File: src/rtl/mem_arbiter_if.sv
// Bundle of every handshake and bus signal around mem_arbiter.
//  master : the arbiter's view. It receives the EX data request, the IF fetch
//           request and the memory ack/read data. It drives completion, stall
//           and the memory command.
//  slave  : the surrounding pipeline and memory (testbench) view.
// Port summary (master direction):
//  in  d_req_addr, d_req_wr_data, d_req_wr_en, d_req_count   EX data request
//  out d_done, d_rd_data, d_stall                            EX completion/stall
//  in  i_req, i_req_addr                                     IF fetch request
//  out i_done, i_rd_data, i_stall                            IF completion/stall
//  out m_req, m_addr, m_wr_data, m_wr_en, m_count            memory command
//  in  m_ack, m_rd_data                                      memory response
interface mem_arbiter_if #(
  parameter int ADDR_W  = 32,
  parameter int WORD_W  = 32,
  parameter int COUNT_W = 2
);
  logic [ADDR_W-1:0]  d_req_addr;
  logic [WORD_W-1:0]  d_req_wr_data;
  logic               d_req_wr_en;
  logic [COUNT_W-1:0] d_req_count;
  logic               d_done;
  logic [WORD_W-1:0]  d_rd_data;
  logic               d_stall;

  logic               i_req;
  logic [ADDR_W-1:0]  i_req_addr;
  logic               i_done;
  logic [WORD_W-1:0]  i_rd_data;
  logic               i_stall;

  logic               m_req;
  logic [ADDR_W-1:0]  m_addr;
  logic [WORD_W-1:0]  m_wr_data;
  logic               m_wr_en;
  logic [COUNT_W-1:0] m_count;
  logic               m_ack;
  logic [WORD_W-1:0]  m_rd_data;

  modport master (
    input  d_req_addr, d_req_wr_data, d_req_wr_en, d_req_count,
    input  i_req, i_req_addr,
    input  m_ack, m_rd_data,
    output d_done, d_rd_data, d_stall,
    output i_done, i_rd_data, i_stall,
    output m_req, m_addr, m_wr_data, m_wr_en, m_count
  );

  modport slave (
    output d_req_addr, d_req_wr_data, d_req_wr_en, d_req_count,
    output i_req, i_req_addr,
    output m_ack, m_rd_data,
    input  d_done, d_rd_data, d_stall,
    input  i_done, i_rd_data, i_stall,
    input  m_req, m_addr, m_wr_data, m_wr_en, m_count
  );
endinterface

File: src/rtl/mem_arbiter.sv
// Shares one memory port between the EX data request and the IF fetch.
// The winner's command is latched into the m_* registers and held until the
// memory acks. Completion and read data are then routed back combinationally.
// Data wins by default. After STARVE_MAX consecutive data grants with a fetch
// waiting, the fetch is forced through.
// Ports:
//  clk    clock
//  clr_n  synchronous active-low reset
//  bus    mem_arbiter_if.master (requester, completion and memory signals)
module mem_arbiter #(
  parameter int ADDR_W     = 32,
  parameter int WORD_W     = 32,
  parameter int COUNT_W    = 2,
  parameter int STARVE_MAX = 4
) (
  input  logic           clk,
  input  logic           clr_n,
  mem_arbiter_if.master  bus
);

  localparam logic [COUNT_W-1:0] CNT_NONE   = COUNT_W'(0);
  localparam logic [COUNT_W-1:0] CNT_WORD   = COUNT_W'(3);
  localparam logic [3:0]         STARVE_LIM = 4'(STARVE_MAX);

  typedef enum logic [1:0] {IDLE, GNT_D, GNT_I} state_t;

  state_t     state, state_nxt;
  logic [3:0] starve_cnt;
  logic       d_pend, i_pend, grant_d, grant_i;

  function automatic logic [3:0] sat_inc(input logic [3:0] v);
    return (v == 4'hF) ? v : v + 4'd1;
  endfunction

  always_comb begin
    state_nxt = state;
    grant_d   = 1'b0;
    grant_i   = 1'b0;
    d_pend    = (bus.d_req_count != CNT_NONE);
    i_pend    = bus.i_req;
    case (state)
      IDLE: begin
        // A waiting fetch overtakes data once the starvation limit is hit.
        if (d_pend && i_pend) begin
          grant_i = (starve_cnt >= STARVE_LIM);
          grant_d = ~grant_i;
        end else begin
          grant_d = d_pend;
          grant_i = i_pend;
        end
        if (grant_d)      state_nxt = GNT_D;
        else if (grant_i) state_nxt = GNT_I;
      end
      GNT_D, GNT_I: begin
        if (bus.m_ack) state_nxt = IDLE;
      end
      default: state_nxt = IDLE;
    endcase
  end

  always_comb begin
    bus.d_done    = (state == GNT_D) && bus.m_ack;
    bus.i_done    = (state == GNT_I) && bus.m_ack;
    bus.d_rd_data = bus.d_done ? bus.m_rd_data : WORD_W'(0);
    bus.i_rd_data = bus.i_done ? bus.m_rd_data : WORD_W'(0);
    bus.d_stall   = d_pend && !bus.d_done;
    bus.i_stall   = i_pend && !bus.i_done;
  end

  always_ff @(posedge clk) begin
    if (!clr_n) begin
      state         <= IDLE;
      starve_cnt    <= 4'd0;
      bus.m_req     <= 1'b0;
      bus.m_addr    <= ADDR_W'(0);
      bus.m_wr_data <= WORD_W'(0);
      bus.m_wr_en   <= 1'b0;
      bus.m_count   <= CNT_NONE;
    end else begin
      state <= state_nxt;
      if (grant_d) begin
        bus.m_req     <= 1'b1;
        bus.m_addr    <= bus.d_req_addr;
        bus.m_wr_data <= bus.d_req_wr_data;
        bus.m_wr_en   <= bus.d_req_wr_en;
        bus.m_count   <= bus.d_req_count;
        // Only consecutive data grants that actually block a fetch count.
        starve_cnt    <= i_pend ? sat_inc(starve_cnt) : 4'd0;
      end else if (grant_i) begin
        bus.m_req     <= 1'b1;
        bus.m_addr    <= bus.i_req_addr;
        bus.m_wr_data <= WORD_W'(0);
        bus.m_wr_en   <= 1'b0;
        bus.m_count   <= CNT_WORD;
        starve_cnt    <= 4'd0;
      end else if (state != IDLE && bus.m_ack) begin
        bus.m_req     <= 1'b0;
        bus.m_count   <= CNT_NONE;
      end
    end
  end

endmodule

File: src/flat_wrapper.sv
// flat-port wrapper written by rule: the top's interface ports become plain ports
module mem_arbiter_flat 
#(
  parameter int ADDR_W     = 32,
  parameter int WORD_W     = 32,
  parameter int COUNT_W    = 2,
  parameter int STARVE_MAX = 4
)
  (clk, clr_n, bus_d_req_addr, bus_d_req_wr_data, bus_d_req_wr_en, bus_d_req_count, bus_i_req, bus_i_req_addr, bus_m_ack, bus_m_rd_data, bus_d_done, bus_d_rd_data, bus_d_stall, bus_i_done, bus_i_rd_data, bus_i_stall, bus_m_req, bus_m_addr, bus_m_wr_data, bus_m_wr_en, bus_m_count);
  mem_arbiter_if #(.ADDR_W(ADDR_W), .WORD_W(WORD_W), .COUNT_W(COUNT_W)) bus_i ();
  input  logic clk;
  input  logic clr_n;
  input wire logic [$bits(bus_i.d_req_addr)-1:0] bus_d_req_addr;
  input wire logic [$bits(bus_i.d_req_wr_data)-1:0] bus_d_req_wr_data;
  input wire logic [$bits(bus_i.d_req_wr_en)-1:0] bus_d_req_wr_en;
  input wire logic [$bits(bus_i.d_req_count)-1:0] bus_d_req_count;
  input wire logic [$bits(bus_i.i_req)-1:0] bus_i_req;
  input wire logic [$bits(bus_i.i_req_addr)-1:0] bus_i_req_addr;
  input wire logic [$bits(bus_i.m_ack)-1:0] bus_m_ack;
  input wire logic [$bits(bus_i.m_rd_data)-1:0] bus_m_rd_data;
  output wire logic [$bits(bus_i.d_done)-1:0] bus_d_done;
  output wire logic [$bits(bus_i.d_rd_data)-1:0] bus_d_rd_data;
  output wire logic [$bits(bus_i.d_stall)-1:0] bus_d_stall;
  output wire logic [$bits(bus_i.i_done)-1:0] bus_i_done;
  output wire logic [$bits(bus_i.i_rd_data)-1:0] bus_i_rd_data;
  output wire logic [$bits(bus_i.i_stall)-1:0] bus_i_stall;
  output wire logic [$bits(bus_i.m_req)-1:0] bus_m_req;
  output wire logic [$bits(bus_i.m_addr)-1:0] bus_m_addr;
  output wire logic [$bits(bus_i.m_wr_data)-1:0] bus_m_wr_data;
  output wire logic [$bits(bus_i.m_wr_en)-1:0] bus_m_wr_en;
  output wire logic [$bits(bus_i.m_count)-1:0] bus_m_count;
  assign bus_i.d_req_addr = bus_d_req_addr;
  assign bus_i.d_req_wr_data = bus_d_req_wr_data;
  assign bus_i.d_req_wr_en = bus_d_req_wr_en;
  assign bus_i.d_req_count = bus_d_req_count;
  assign bus_i.i_req = bus_i_req;
  assign bus_i.i_req_addr = bus_i_req_addr;
  assign bus_i.m_ack = bus_m_ack;
  assign bus_i.m_rd_data = bus_m_rd_data;
  assign bus_d_done = bus_i.d_done;
  assign bus_d_rd_data = bus_i.d_rd_data;
  assign bus_d_stall = bus_i.d_stall;
  assign bus_i_done = bus_i.i_done;
  assign bus_i_rd_data = bus_i.i_rd_data;
  assign bus_i_stall = bus_i.i_stall;
  assign bus_m_req = bus_i.m_req;
  assign bus_m_addr = bus_i.m_addr;
  assign bus_m_wr_data = bus_i.m_wr_data;
  assign bus_m_wr_en = bus_i.m_wr_en;
  assign bus_m_count = bus_i.m_count;
  mem_arbiter #(.ADDR_W(ADDR_W), .WORD_W(WORD_W), .COUNT_W(COUNT_W), .STARVE_MAX(STARVE_MAX)) u_core (.clk(clk), .clr_n(clr_n), .bus(bus_i));
endmodule
File: config.mk
export PLATFORM = asap7
export DESIGN_NAME = mem_arbiter_flat
export DESIGN_NICKNAME = d
export VERILOG_FILES = /design/src/rtl/mem_arbiter_if.sv /design/src/rtl/mem_arbiter.sv /design/src/flat_wrapper.sv
export SDC_FILE = /design/constraint.sdc
export NUM_CORES = 1
export LEC_CHECK = 0
export BUFFER_PORTS_ARGS = -buffer_cell BUFx4_ASAP7_75t_R
export CAP_MARGIN = 20
export CORE_MARGIN = 1
export CORE_UTILIZATION = 41
export CORNER = TC
export DETAILED_ROUTE_END_ITERATION = 10
export PLACE_DENSITY = 0.8
export SLEW_MARGIN = 20
export SYNTH_ARGS = -nofsm -noshare
export SYNTH_HDL_FRONTEND = slang
export SYNTH_SLANG_ARGS = --single-unit
File: constraint.sdc
# times in ps, capacitances in fF
create_clock -name clk -period 300 [get_ports clk]
set_input_delay 90 -clock clk [delete_from_list [all_inputs] [get_ports clk]]
set_output_delay 90 -clock clk [all_outputs]
set_load 5 [all_outputs]
# --- Yosys cells after proc, flatten, opt, wreduce, memory -nomap -nowiden ---
# Index checks and enable logic that the tools add are counted.
totals:
  out_inout_bits: 136
  in_bits: 135
  regBits: 74
classes:
  eq_ne: 6
  bitwise_logic: 1
  addsub: 1
  n_lt_le_gt_ge: 1
  n_reduce_logical: 16
  mux: 28
ops:
  columns: ["cell", "n"]
  rows:
  - ["$mux W32", 6]
  - ["$mux W4", 4]
  - ["$mux W2", 6]
  - ["$mux W1", 11]
  - ["$logic_and A1 B1 Y1", 6]
  - ["$reduce_bool A2 Y1", 3]
  - ["$add A4 B1 Y4 const B", 1]
  - ["$eq A4 B4 Y1 const B", 1]
  - ["$ge A4 B3 Y1 const B", 1]
  - ["$pmux W2 S2", 1]
  - ["$reduce_and A2 Y1", 2]
  - ["$ne A3 B1 Y1 const B", 1]
  - ["$ne A3 B3 Y1 const B", 1]
  - ["$reduce_bool A3 Y1", 1]
  - ["$eq A2 B1 Y1 const B", 1]
  - ["$eq A2 B2 Y1 const B", 1]
  - ["$logic_not A1 Y1", 2]
  - ["$logic_not A2 Y1", 1]
  - ["$ne A2 B2 Y1 const B", 1]
  - ["$reduce_or A2 Y1", 1]
  - ["$not A1 Y1", 1]

# --- Depth between registers and ports, before layout ---
# Gate-level depths: netlist (run 1).
depth:
  ltp_word: 7
  ltp_mapped: 6
  depth_no_buf: 4

# --- Least setup slack after synthesis (run 1) ---
# No wires, ideal clock.
synth_timing:
  path_type: "register to output"
  startpoint: "register u_core.state[0]"
  endpoint: "output port bus_i_rd_data[23]"
  path_buffers: 3
  path_slack_ps: -11.3
  arrival_ps: 221.3
  required_ps: 210.0
  path_stages_with_launch: 6
  path_cell_list: "DFFHQNx1 BUFx3 BUFx3 AND3x1 BUFx3 AND2x2"
synth_via:
  elab_chain_len: 3
synth_lines:
  columns: ["element", "line", "text"]
  rows:
  - ["start: declaration", "mem_arbiter.sv:27", "state_t state, state_nxt;"]
  - ["start signal: assignment", "mem_arbiter.sv:80", "state <= state_nxt;"]
  - ["$eq A2 B2 Y1", "mem_arbiter.sv:63", "bus.i_done = (state == GNT_I) && bus.m_ack;"]
  - ["$logic_and A1 B1 Y1", "mem_arbiter.sv:63", null]
  - ["named net bus_i_done", "flat_wrapper.sv:24", "output wire logic [$bits(bus_i.i_done)-1:0] bus_i_done;"]
  - ["$mux W32", "mem_arbiter.sv:65", "bus.i_rd_data = bus.i_done ? bus.m_rd_data : WORD_W'(0);"]
  - ["end: declaration", "flat_wrapper.sv:25", "output wire logic [$bits(bus_i.i_rd_data)-1:0] bus_i_rd_data;"]
# The timed path passes the listed nets, and every way through them passes these cells.

# --- Worst setup path in the final report (run 1) ---
layout_timing:
  startpoint: "register u_core.state[1]"
  endpoint: "output port bus_d_rd_data[3]"
layout_via:
  elab_chain_len: 3
layout_lines:
  columns: ["element", "line", "text"]
  rows:
  - ["$eq A2 B1 Y1", "mem_arbiter.sv:62", "bus.d_done = (state == GNT_D) && bus.m_ack;"]
  - ["$logic_and A1 B1 Y1", "mem_arbiter.sv:62", null]
  - ["$mux W32", "mem_arbiter.sv:64", "bus.d_rd_data = bus.d_done ? bus.m_rd_data : WORD_W'(0);"]
  - ["end: declaration", "flat_wrapper.sv:22", "output wire logic [$bits(bus_i.d_rd_data)-1:0] bus_d_rd_data;"]
# No other way between the ends.

==> results of run 1 <==
-- synth_stat cells, drive strengths merged --
| library cell | n |
|---|---|
| AND3 | 38 |
| NAND2 | 2 |
| OAI21 | 1 |
| AO21 | 7 |
| NOR2 | 10 |
| AO32 | 34 |
| BUF | 46 |
| AO221 | 31 |
| OA21 | 8 |
| AND2 | 100 |
| DFFHQN | 73 |
| INV | 73 |
| AO211 | 1 |
| OA211 | 35 |
| OR2 | 1 |
-- flip-flops by register name, summed over array words and instances (netlist names) --
name                  flops
u_core.bus.m_addr        32
u_core.bus.m_wr_data     32
u_core.starve_cnt         3
u_core.bus.m_count        2
u_core.state              2
u_core.bus.m_req          1
u_core.bus.m_wr_en        1
-- power by group through the flow --
stage | logic (µW) | registers [µW] | clock network, µW
after detailed placement | 330 | 347 | 0
after global routing | 369 | 336 | 250
after floorplan | 211 | 346 | 0
after global placement | 328 | 347 | 0
after CTS | 348 | 335 | 240
final | 358 | 335 | 238
-- critical path: stages (launching register included) --
cell and delay, ps:
DFFHQNx1 61, BUFx3 24, AND3x4 36, BUFx6f 24, AND2x2 23, BUFx6f 19
-- what timing repair did --
item,CTS,global route
cloned,7,1
endpoints found under the setup margin,68,70
pin swaps,25,27
gates resized for setup,199,31
setup buffers,1,2
-- kinds of logic after synthesis --
kind of cell	Yosys count	share of synthesized area
AO/OA/AOI/OAI	117	0.256
AND/OR/NAND/NOR	151	0.235
buffers and inverters	119	0.132
flip-flops	73	0.377
-- worst max path at each step --
stage	to	from	slack, ps	cells after the start
floorplan	bus_d_rd_data[0]	u_core.state[1]$_SDFFE_PN0P_	-2	5
global placement	bus_d_rd_data[25]	bus_m_ack	-13	5
detailed placement	bus_d_rd_data[29]	bus_m_ack	-15	5
CTS	bus_d_rd_data[9]	u_core.state[0]$_SDFFE_PN0P_	-42	5
global route	bus_d_rd_data[6]	u_core.state[1]$_SDFFE_PN0P_	-53	5
finish	bus_d_rd_data[3]	u_core.state[1]$_SDFFE_PN0P_	-44	5
-- cell type report --
type	instances	area, µm²
Inverter	73	3.21
Clock inverter	3	0.306
Clock buffer	13	1.88
Tap cell	86	2.51
Multi-Input combinational cell	268	31.6
Fill cell	638	39.9
Timing Repair Buffer	299	34.7
Sequential cell	73	21.3
-- routing by layer --
| layer | track usage | up-vias | share of wire |
|---|---|---|---|
| M3 | 0.223 | 555 | 0.46 |
| M7 | 0 | - | 0 |
| M5 | 0.0767 | 0 | 0.10 |
| M1 | - | 2113 | - |
| M2 | 0.234 | 2906 | 0.31 |
| M4 | 0.0664 | 185 | 0.13 |
| M6 | 0 | 0 | 0 |
-- through the flow --
step	worst slack (ps)	setup TNS, ps	hold slack [ps]	cells
after detailed placement	-15.4	-808	75.3	788
after global placement	-12.9	-709	75.4	788
final	-44.2	-2611	69.6	815
after floorplan	-2.16	-65.4	74.6	460
after CTS	-41.7	-2322	67.3	812
after global routing	-53.1	-3249	64.8	815
==> run_results.csv, run 1 <==
group,metric,value,unit
clock_network,hold_buffers,0,
layout,area_growth,69.2,%
synthesis,synth_nets,595,
power,switching_share,0.312,
clock_network,clk_latency,64,ps
grt,grt_pass1_wl,2.91,mm
layout,drive_above_1_share,0.650,
sta,setup_viol,68,
synthesis,synth_area,56.4,µm²
synthesis,synthCells,460,
worst_hold_path,whs_path_depth,3,
route,wl_m2,627,µm
sta,timing.fmax,2910,MHz
clock_network,htreeDepth,3,
sta,worstMarginPinSlew,130,ps
sta,hold_viol_final,0,
synthesis,avgSynthCellArea,0.123,µm²
setup_path,worstSetupStartpointType,"flip-flop",
worst_hold_path,worstHoldStart,"bus_d_req_wr_data[13]",
run_status,status,"complete, but fails checks",
layout,n_antenna_cell,0,
route,wire_per_inst,2.49,µm
layout,fin_area,95.5,µm²
setup_path,cp_data_required_time,210,ps
setup_path,r2r_setup_slack,9,ps
sta,fin_ws,-44.2,ps
grt,grt_max_degree,74,
sta,maxSlewViolCount,0,
sta,rsz0062_at_grt,"true",
floorplanning,die_h,13.7,µm
clock_network,cts-root-buf,"BUFx4",
sta,clock_skew,4.18,ps
setup_path,critPathCaptureType,"output pin",
route,wl_m3,930,µm
sta,slew_headroom,0.594,
layout,fin_util,0.705,
floorplanning,coreArea,135,µm²
place,place_congestion,0.621,
job,cap_viol_max_count,0,
power,finalPower,930,µW
floorplanning,dieArea,189,µm²
setup_path,critPathMaxFanout,7,
clock_network,tritoncts,"built",
setup_path,r2r_start,"u_core.state[0]$_SDFFE_PN0P_",
floorplanning,row_count,43,
grt,grt_pass1_vias,5534,
route,wl,2.03,mm
place,place_area,84.5,µm²
grt,grt.overflow.total,0,
power,worst_ir_drop_vdd,0.00411,V
clock_network,cts.path.max_buffers,2,
synthesis,ys_ff_latch,73,
setup_path,cp.arrival,254,ps
sta,fin_crit_sh,1.15,
setup_path,r2r.worst_path.cells,7,
setup_path,path_class,"reg2out",
worst_hold_path,hold_end,"u_core.bus.m_wr_data[13]$_SDFFE_PN0P_",
power,power_density,9740,mW/mm²
route,viasPerCell,7.07,
synthesis,yosysSeqAreaShare,0.377,
route,vias,5759,
layout,layout_common_cells,"211 x BUFx4, 81 x BUFx6f, 73 x DFFHQNx1",
setup_path,r2r_end,"u_core.bus.m_addr[9]$_SDFFE_PN0P_",
layout,fin_nets,859,
route,drt_iter0_drc,156,
clock_network,path_clk_slew,25,ps
synthesis,yosysWarnings,1,
power,power_frac_clock,0.256,
route,route.antenna.remaining_nets,0,
route,route.detailed.drc,0,
synthesis,synthTopCellsByArea,"DFFHQNx1 38%, AND2x2 16%, OA211x2 7.2%, AO32x1 7.0%, AO221x1 6.5%",
power,p_leak,0.116,µW
synthesis,synth.top_cell.area_share,0.377,
power,p_sw,290,µW
floorplanning,die_w,13.7,µm
worst_hold_path,min_path_type,"in2reg",
grt,grt_usage,0.121,
run_status,violations,"setup timing",
power,p_int,640,µW
synthesis,synthDistinctLibCells,23,
power,pwr-share-comb,0.384,
floorplanning,ios,271,
clock_network,clkSinkCount,73,
layout,final_common_cell,"BUFx4",
sta,min_period,344,ps
route,drtPass1Iterations,4,
clock_network,cts_made_buffers,9,
place,hpwl,1.31,mm
power,power_frac_seq,0.360,
place,io_buffer_count,270,
route,wl_m4,269,µm
synthesis,synth_top_area_cell,"DFFHQNx1",
floorplanning,start_util,0.417,
Note: power is estimated with default switching activity, not from simulation.
==> run 2, diff against run 1 <==
- CORE_ASPECT_RATIO: unset -> 1.75
==> run_results.csv, run 2 (synthesized netlist as in run 1, its figures left out) <==
group,metric,value,unit
clock_network,clk_latency,63,ps
sta,setup_viol,68,
layout,instances_no_fill,843,
sta,slew_headroom,0.610,
setup_path,critPathMaxFanout,7,
layout,top_regs,"u_core.bus.m_addr: 32 flops, u_core.bus.m_wr_data: 32 flops, u_core.starve_cnt: 3 flops",
layout,drive_above_1_share,0.649,
sta,rsz0062_at_grt,"true",
grt,grt_pass1_wl,2.95,mm
route,viasPerCell,6.78,
place,placedCellCount,815,
power,power_density,9530,mW/mm²
grt,grt_max_degree,71,
floorplanning,ios,271,
route,wire_per_inst,2.36,µm
layout,layout_common_cells,"212 x BUFx4, 81 x BUFx6f, 73 x DFFHQNx1",
setup_path,path_class,"reg2out",
place,hpwl,1.36,mm
route,wl_m2,588,µm
sta,fin_ws,-44.3,ps
route,wl,1.99,mm
clock_network,cts-root-buf,"BUFx4",
sta,worstMarginPinSlew,125,ps
clock_network,hold_buffers,0,
floorplanning,row_count,57,
grt,grt.overflow.total,0,
clock_network,path_clk_slew,27,ps
route,wl_m4,253,µm
worst_hold_path,min_path_type,"in2reg",
layout,n_antenna_cell,0,
run_status,status,"complete, but fails checks",
sta,final.setup.tns,-2678,ps
clock_network,htreeDepth,3,
place,io_buffer_count,270,
setup_path,critPathCaptureType,"output pin",
route,vias,5718,
route,top_layer,"M5",
floorplanning,start_util,0.417,
sta,maxSlewViolCount,0,
clock_network,clkSinkCount,73,
grt,grt_pass1_vias,5706,
sta,hold_viol_final,0,
route,drt_iter0_drc,171,
power,finalPower,918,µW
setup_path,cp_data_required_time,210,ps
layout,fin_nets,859,
worst_hold_path,whs_path_depth,3,
floorplanning,dieArea,190,µm²
grt,grt_usage,0.122,
setup_path,cp.arrival,254,ps
power,worst_ir_drop_vdd,0.00437,V
job,cap_viol_max_count,0,
sta,min_period,344,ps
floorplanning,coreArea,135,µm²
setup_path,worstSetupStartpointType,"flip-flop",
layout,final_common_cell,"BUFx4",
clock_network,cts_made_buffers,9,
route,route.antenna.remaining_nets,0,
sta,fin_crit_sh,1.15,
floorplanning,die_w,10.9,µm
floorplanning,die_h,17.5,µm
power,p_leak,0.115,µW
place,place_congestion,0.628,
run_status,violations,"setup timing",
sta,clock_skew,4.17,ps
clock_network,tritoncts,"built",
route,drtPass1Iterations,4,
sta,timing.fmax,2900,MHz
setup_path,r2r.worst_path.cells,7,
clock_network,cts.path.max_buffers,2,
route,route.detailed.drc,0,
route,wl_m3,971,µm
layout,area_growth,70.7,%
place,place_ws,-15.6,ps
-- run 2: what timing repair did --
action,in CTS,in global routing
setup buffers,1,2
cloned,8,1
endpoints found under the setup margin,70,76
resized for setup,218,13
pin swaps,27,26
-- run 2: critical path: stages, from the launching register on --
cell,delay (ps)
DFFHQNx1,66
INVx1,19
AND3x4,37
BUFx6f,24
AND2x2,23
BUFx6f,19
-- run 2: area by class of cell --
type	count	area, µm²
inverters	73	3.21
multi-input cells	268	31.4
repair buffers	299	34.8
clock inverters	5	0.744
clock buffers	11	1.47
fillers	618	39.1
flip-flops and latches	73	21.3
well taps	114	3.32
-- run 2: routing by layer --
layer	global-route usage	vias to the layer above
M3	0.254	564
M2	0.217	2840
M7	0	-
M1	-	2113
M6	0	0
M4	0.0616	201
M5	0.0662	0
-- run 2: report_power, final --
part / switching (µW) / internal [µW]
logic: 172 / 190
registers: 8.66 / 326
clock network: 116 / 104
total: 297 / 620
-- run 2: path summary, 6_finish.rpt --
path	startpoint	endpoint	slack, ps
max	u_core.state[1]$_SDFFE_PN0P_	bus_i_rd_data[12]	-44
min	bus_d_req_wr_data[13]	u_core.bus.m_wr_data[13]$_SDFFE_PN0P_	70
max reg2reg	u_core.state[1]$_SDFFE_PN0P_	u_core.bus.m_addr[11]$_SDFFE_PN0P_	5
min reg2reg	u_core.bus.m_addr[6]$_SDFFE_PN0P_	u_core.bus.m_addr[6]$_SDFFE_PN0P_	75
-- run 2: metrics by stage --
stage | instance area, µm² | utilization | hold slack [ps]
2_1_floorplan | 56.6 | - | 74.6
3_3_place_gp | 85.3 | 0.630 | 75.5
3_5_place_dp | 85.3 | 0.630 | 75.4
4_1_cts | 95.2 | 0.703 | 67.9
5_1_grt | 96.3 | 0.711 | 64.7
6_report | 96.3 | 0.711 | 69.6
==> run 3, diff against run 2 <==
- CORE_MARGIN: 1 -> 1.2
- RECOVER_POWER: unset -> 50
==> run_results.csv, run 3 (synthesized netlist as in run 1, its figures left out) <==
group,metric,value,unit
run_status,status,"complete, but fails checks",
run_status,violations,"setup timing",
place,place_area,85.2,µm²
clock_network,hold_buffers,0,
route,vias,5527,
setup_path,r2r.worst_path.cells,6,
floorplanning,dieArea,202,µm²
setup_path,critPathMaxFanout,8,
worst_hold_path,min_path_type,"in2reg",
power,finalPower,956,µW
setup_path,critPathCaptureType,"output pin",
floorplanning,die_w,11.3,µm
route,drtPass1Iterations,4,
sta,worstMarginPinSlew,97.6,ps
power,power_density,10300,mW/mm²
worst_hold_path,hold_end,"u_core.bus.m_wr_data[7]$_SDFFE_PN0P_",
floorplanning,coreArea,133,µm²
sta,slew_headroom,0.695,
power,pwr-share-comb,0.369,
sta,timing.fmax,2960,MHz
power,switching_share,0.300,
grt,grt_max_degree,55,
sta,maxSlewViolCount,0,
grt,grt_usage,0.116,
setup_path,path_class,"reg2out",
power,power_frac_clock,0.281,
setup_path,cp_data_required_time,210,ps
floorplanning,die_h,17.9,µm
clock_network,cts.path.max_buffers,2,
sta,final.setup.tns,-2424,ps
route,drt_iter0_drc,198,
layout,drive_above_1_share,0.647,
layout,fillers,685,
grt,grt_pass1_vias,5600,
layout,n_antenna_cell,0,
place,place_congestion,0.617,
sta,setup_viol,69,
floorplanning,row_count,56,
layout,fin_area,92.7,µm²
floorplanning,ios,271,
clock_network,htreeDepth,3,
clock_network,cts_made_buffers,9,
route,wl,1.98,mm
route,wire_per_inst,2.37,µm
worst_hold_path,whs_path_depth,3,
sta,fin_ws,-38.0,ps
clock_network,clk_latency,63,ps
place,hpwl,1.49,mm
setup_path,r2r_end,"u_core.bus.m_addr[10]$_SDFFE_PN0P_",
clock_network,cts-root-buf,"BUFx4",
power,worst_ir_drop_vdd,0.00399,V
layout,layout_common_cells,"246 x BUFx4, 73 x DFFHQNx1, 72 x INVx1",
floorplanning,start_util,0.424,
sta,min_period,338,ps
route,route.detailed.drc,0,
sta,clock_skew,3.88,ps
layout,fin_util,0.697,
setup_path,r2r_setup_slack,-0.3,ps
power,p_leak,0.105,µW
power,p_int,669,µW
clock_network,clkSinkCount,73,
layout,top_regs,"u_core.bus.m_addr: 32 flops, u_core.bus.m_wr_data: 32 flops, u_core.starve_cnt: 3 flops",
layout,final_common_cell,"BUFx4",
power,p_sw,287,µW
worst_hold_path,worstHoldStart,"bus_d_req_wr_data[7]",
sta,hold_viol_final,0,
sta,rsz0062_at_grt,"true",
grt,grt.overflow.total,0,
route,route.antenna.remaining_nets,0,
power,power_frac_seq,0.350,
job,cap_viol_max_count,0,
setup_path,cp.arrival,248,ps
layout,area_growth,64.3,%
grt,grt_pass1_wl,2.93,mm
clock_network,path_clk_slew,27,ps
layout,fin_nets,855,
place,io_buffer_count,270,
clock_network,tritoncts,"built",
setup_path,r2r_start,"u_core.state[0]$_SDFFE_PN0P_",
route,viasPerCell,6.60,
sta,fin_crit_sh,1.13,
setup_path,worstSetupStartpointType,"flip-flop",
[run 3: cell count changes in the layout (fill, tap and decap cells not counted), moves of 25 or more]
cell,change
AND2x2,+25
BUFx4,+34
AND2x4,-25
BUFx6f,-37
[run 3: worst max-delay path: stages (launching register included)]
cell      delay (ps)
DFFHQNx1          61
INVx1             17
AND3x4            41
BUFx12f           24
AND2x4            20
BUFx6f            18
[run 3: metal layers]
metal  up-vias  routed length, µm  global-route usage
M7           -                  0                   0
M6           0                  0                   0
M5           0                207              0.0703
M4         198                278              0.0695
M3         490                930               0.230
M2        2732                564               0.201
M1        2107                  -                   -
[run 3: how the worst max path moves through the flow]
| stage | from | to | slack [ps] | cells past startpoint |
|---|---|---|---|---|
| finish | u_core.state[0]$_SDFFE_PN0P_ | bus_d_rd_data[8] | -38 | 5 |
| global route | u_core.state[0]$_SDFFE_PN0P_ | bus_d_rd_data[13] | -49 | 5 |
| CTS | u_core.state[1]$_SDFFE_PN0P_ | bus_i_rd_data[26] | -39 | 5 |
| detailed placement | bus_m_ack | bus_d_rd_data[13] | -14 | 5 |
| global placement | bus_m_ack | bus_d_rd_data[26] | -13 | 5 |
| floorplan | u_core.state[1]$_SDFFE_PN0P_ | bus_d_rd_data[0] | -2 | 5 |
[run 3: cell type report]
cell class,count,area (µm²),share of cell area
clock buffers,14,2.32,0.0250
clock inverters,2,0.219,0.00236
inverters,73,3.21,0.0346
multi-input cells,269,30.0,0.323
flip-flops and latches,73,21.3,0.230
well taps,112,3.27,0.0352
repair buffers,294,32.4,0.350
[run 3: power by group through the flow]
stage	clock [µW]	combinational, µW	sequential, µW
floorplan	0	211	346
global placement	0	328	347
detailed placement	0	331	347
CTS	271	349	335
global route	281	366	336
finish	268	353	335
[run 3: through the flow]
| step | worst slack [ps] | hold slack [ps] | instances |
|---|---|---|---|
| global route | -49.5 | 64.2 | 837 |
| finish | -38.0 | 69.8 | 837 |
| floorplan | -2.16 | 74.6 | 460 |
| CTS | -39.2 | 68.2 | 836 |
| global placement | -13.2 | 75.2 | 812 |
| detailed placement | -14.4 | 75.5 | 812 |
[run 3: what timing repair did]
item                       4_1_cts  5_1_grt
setup endpoints to repair      101      135
pin swaps                       16       21
setup buffers                    2        1
gates resized for setup        105       19
gates cloned                     6        0
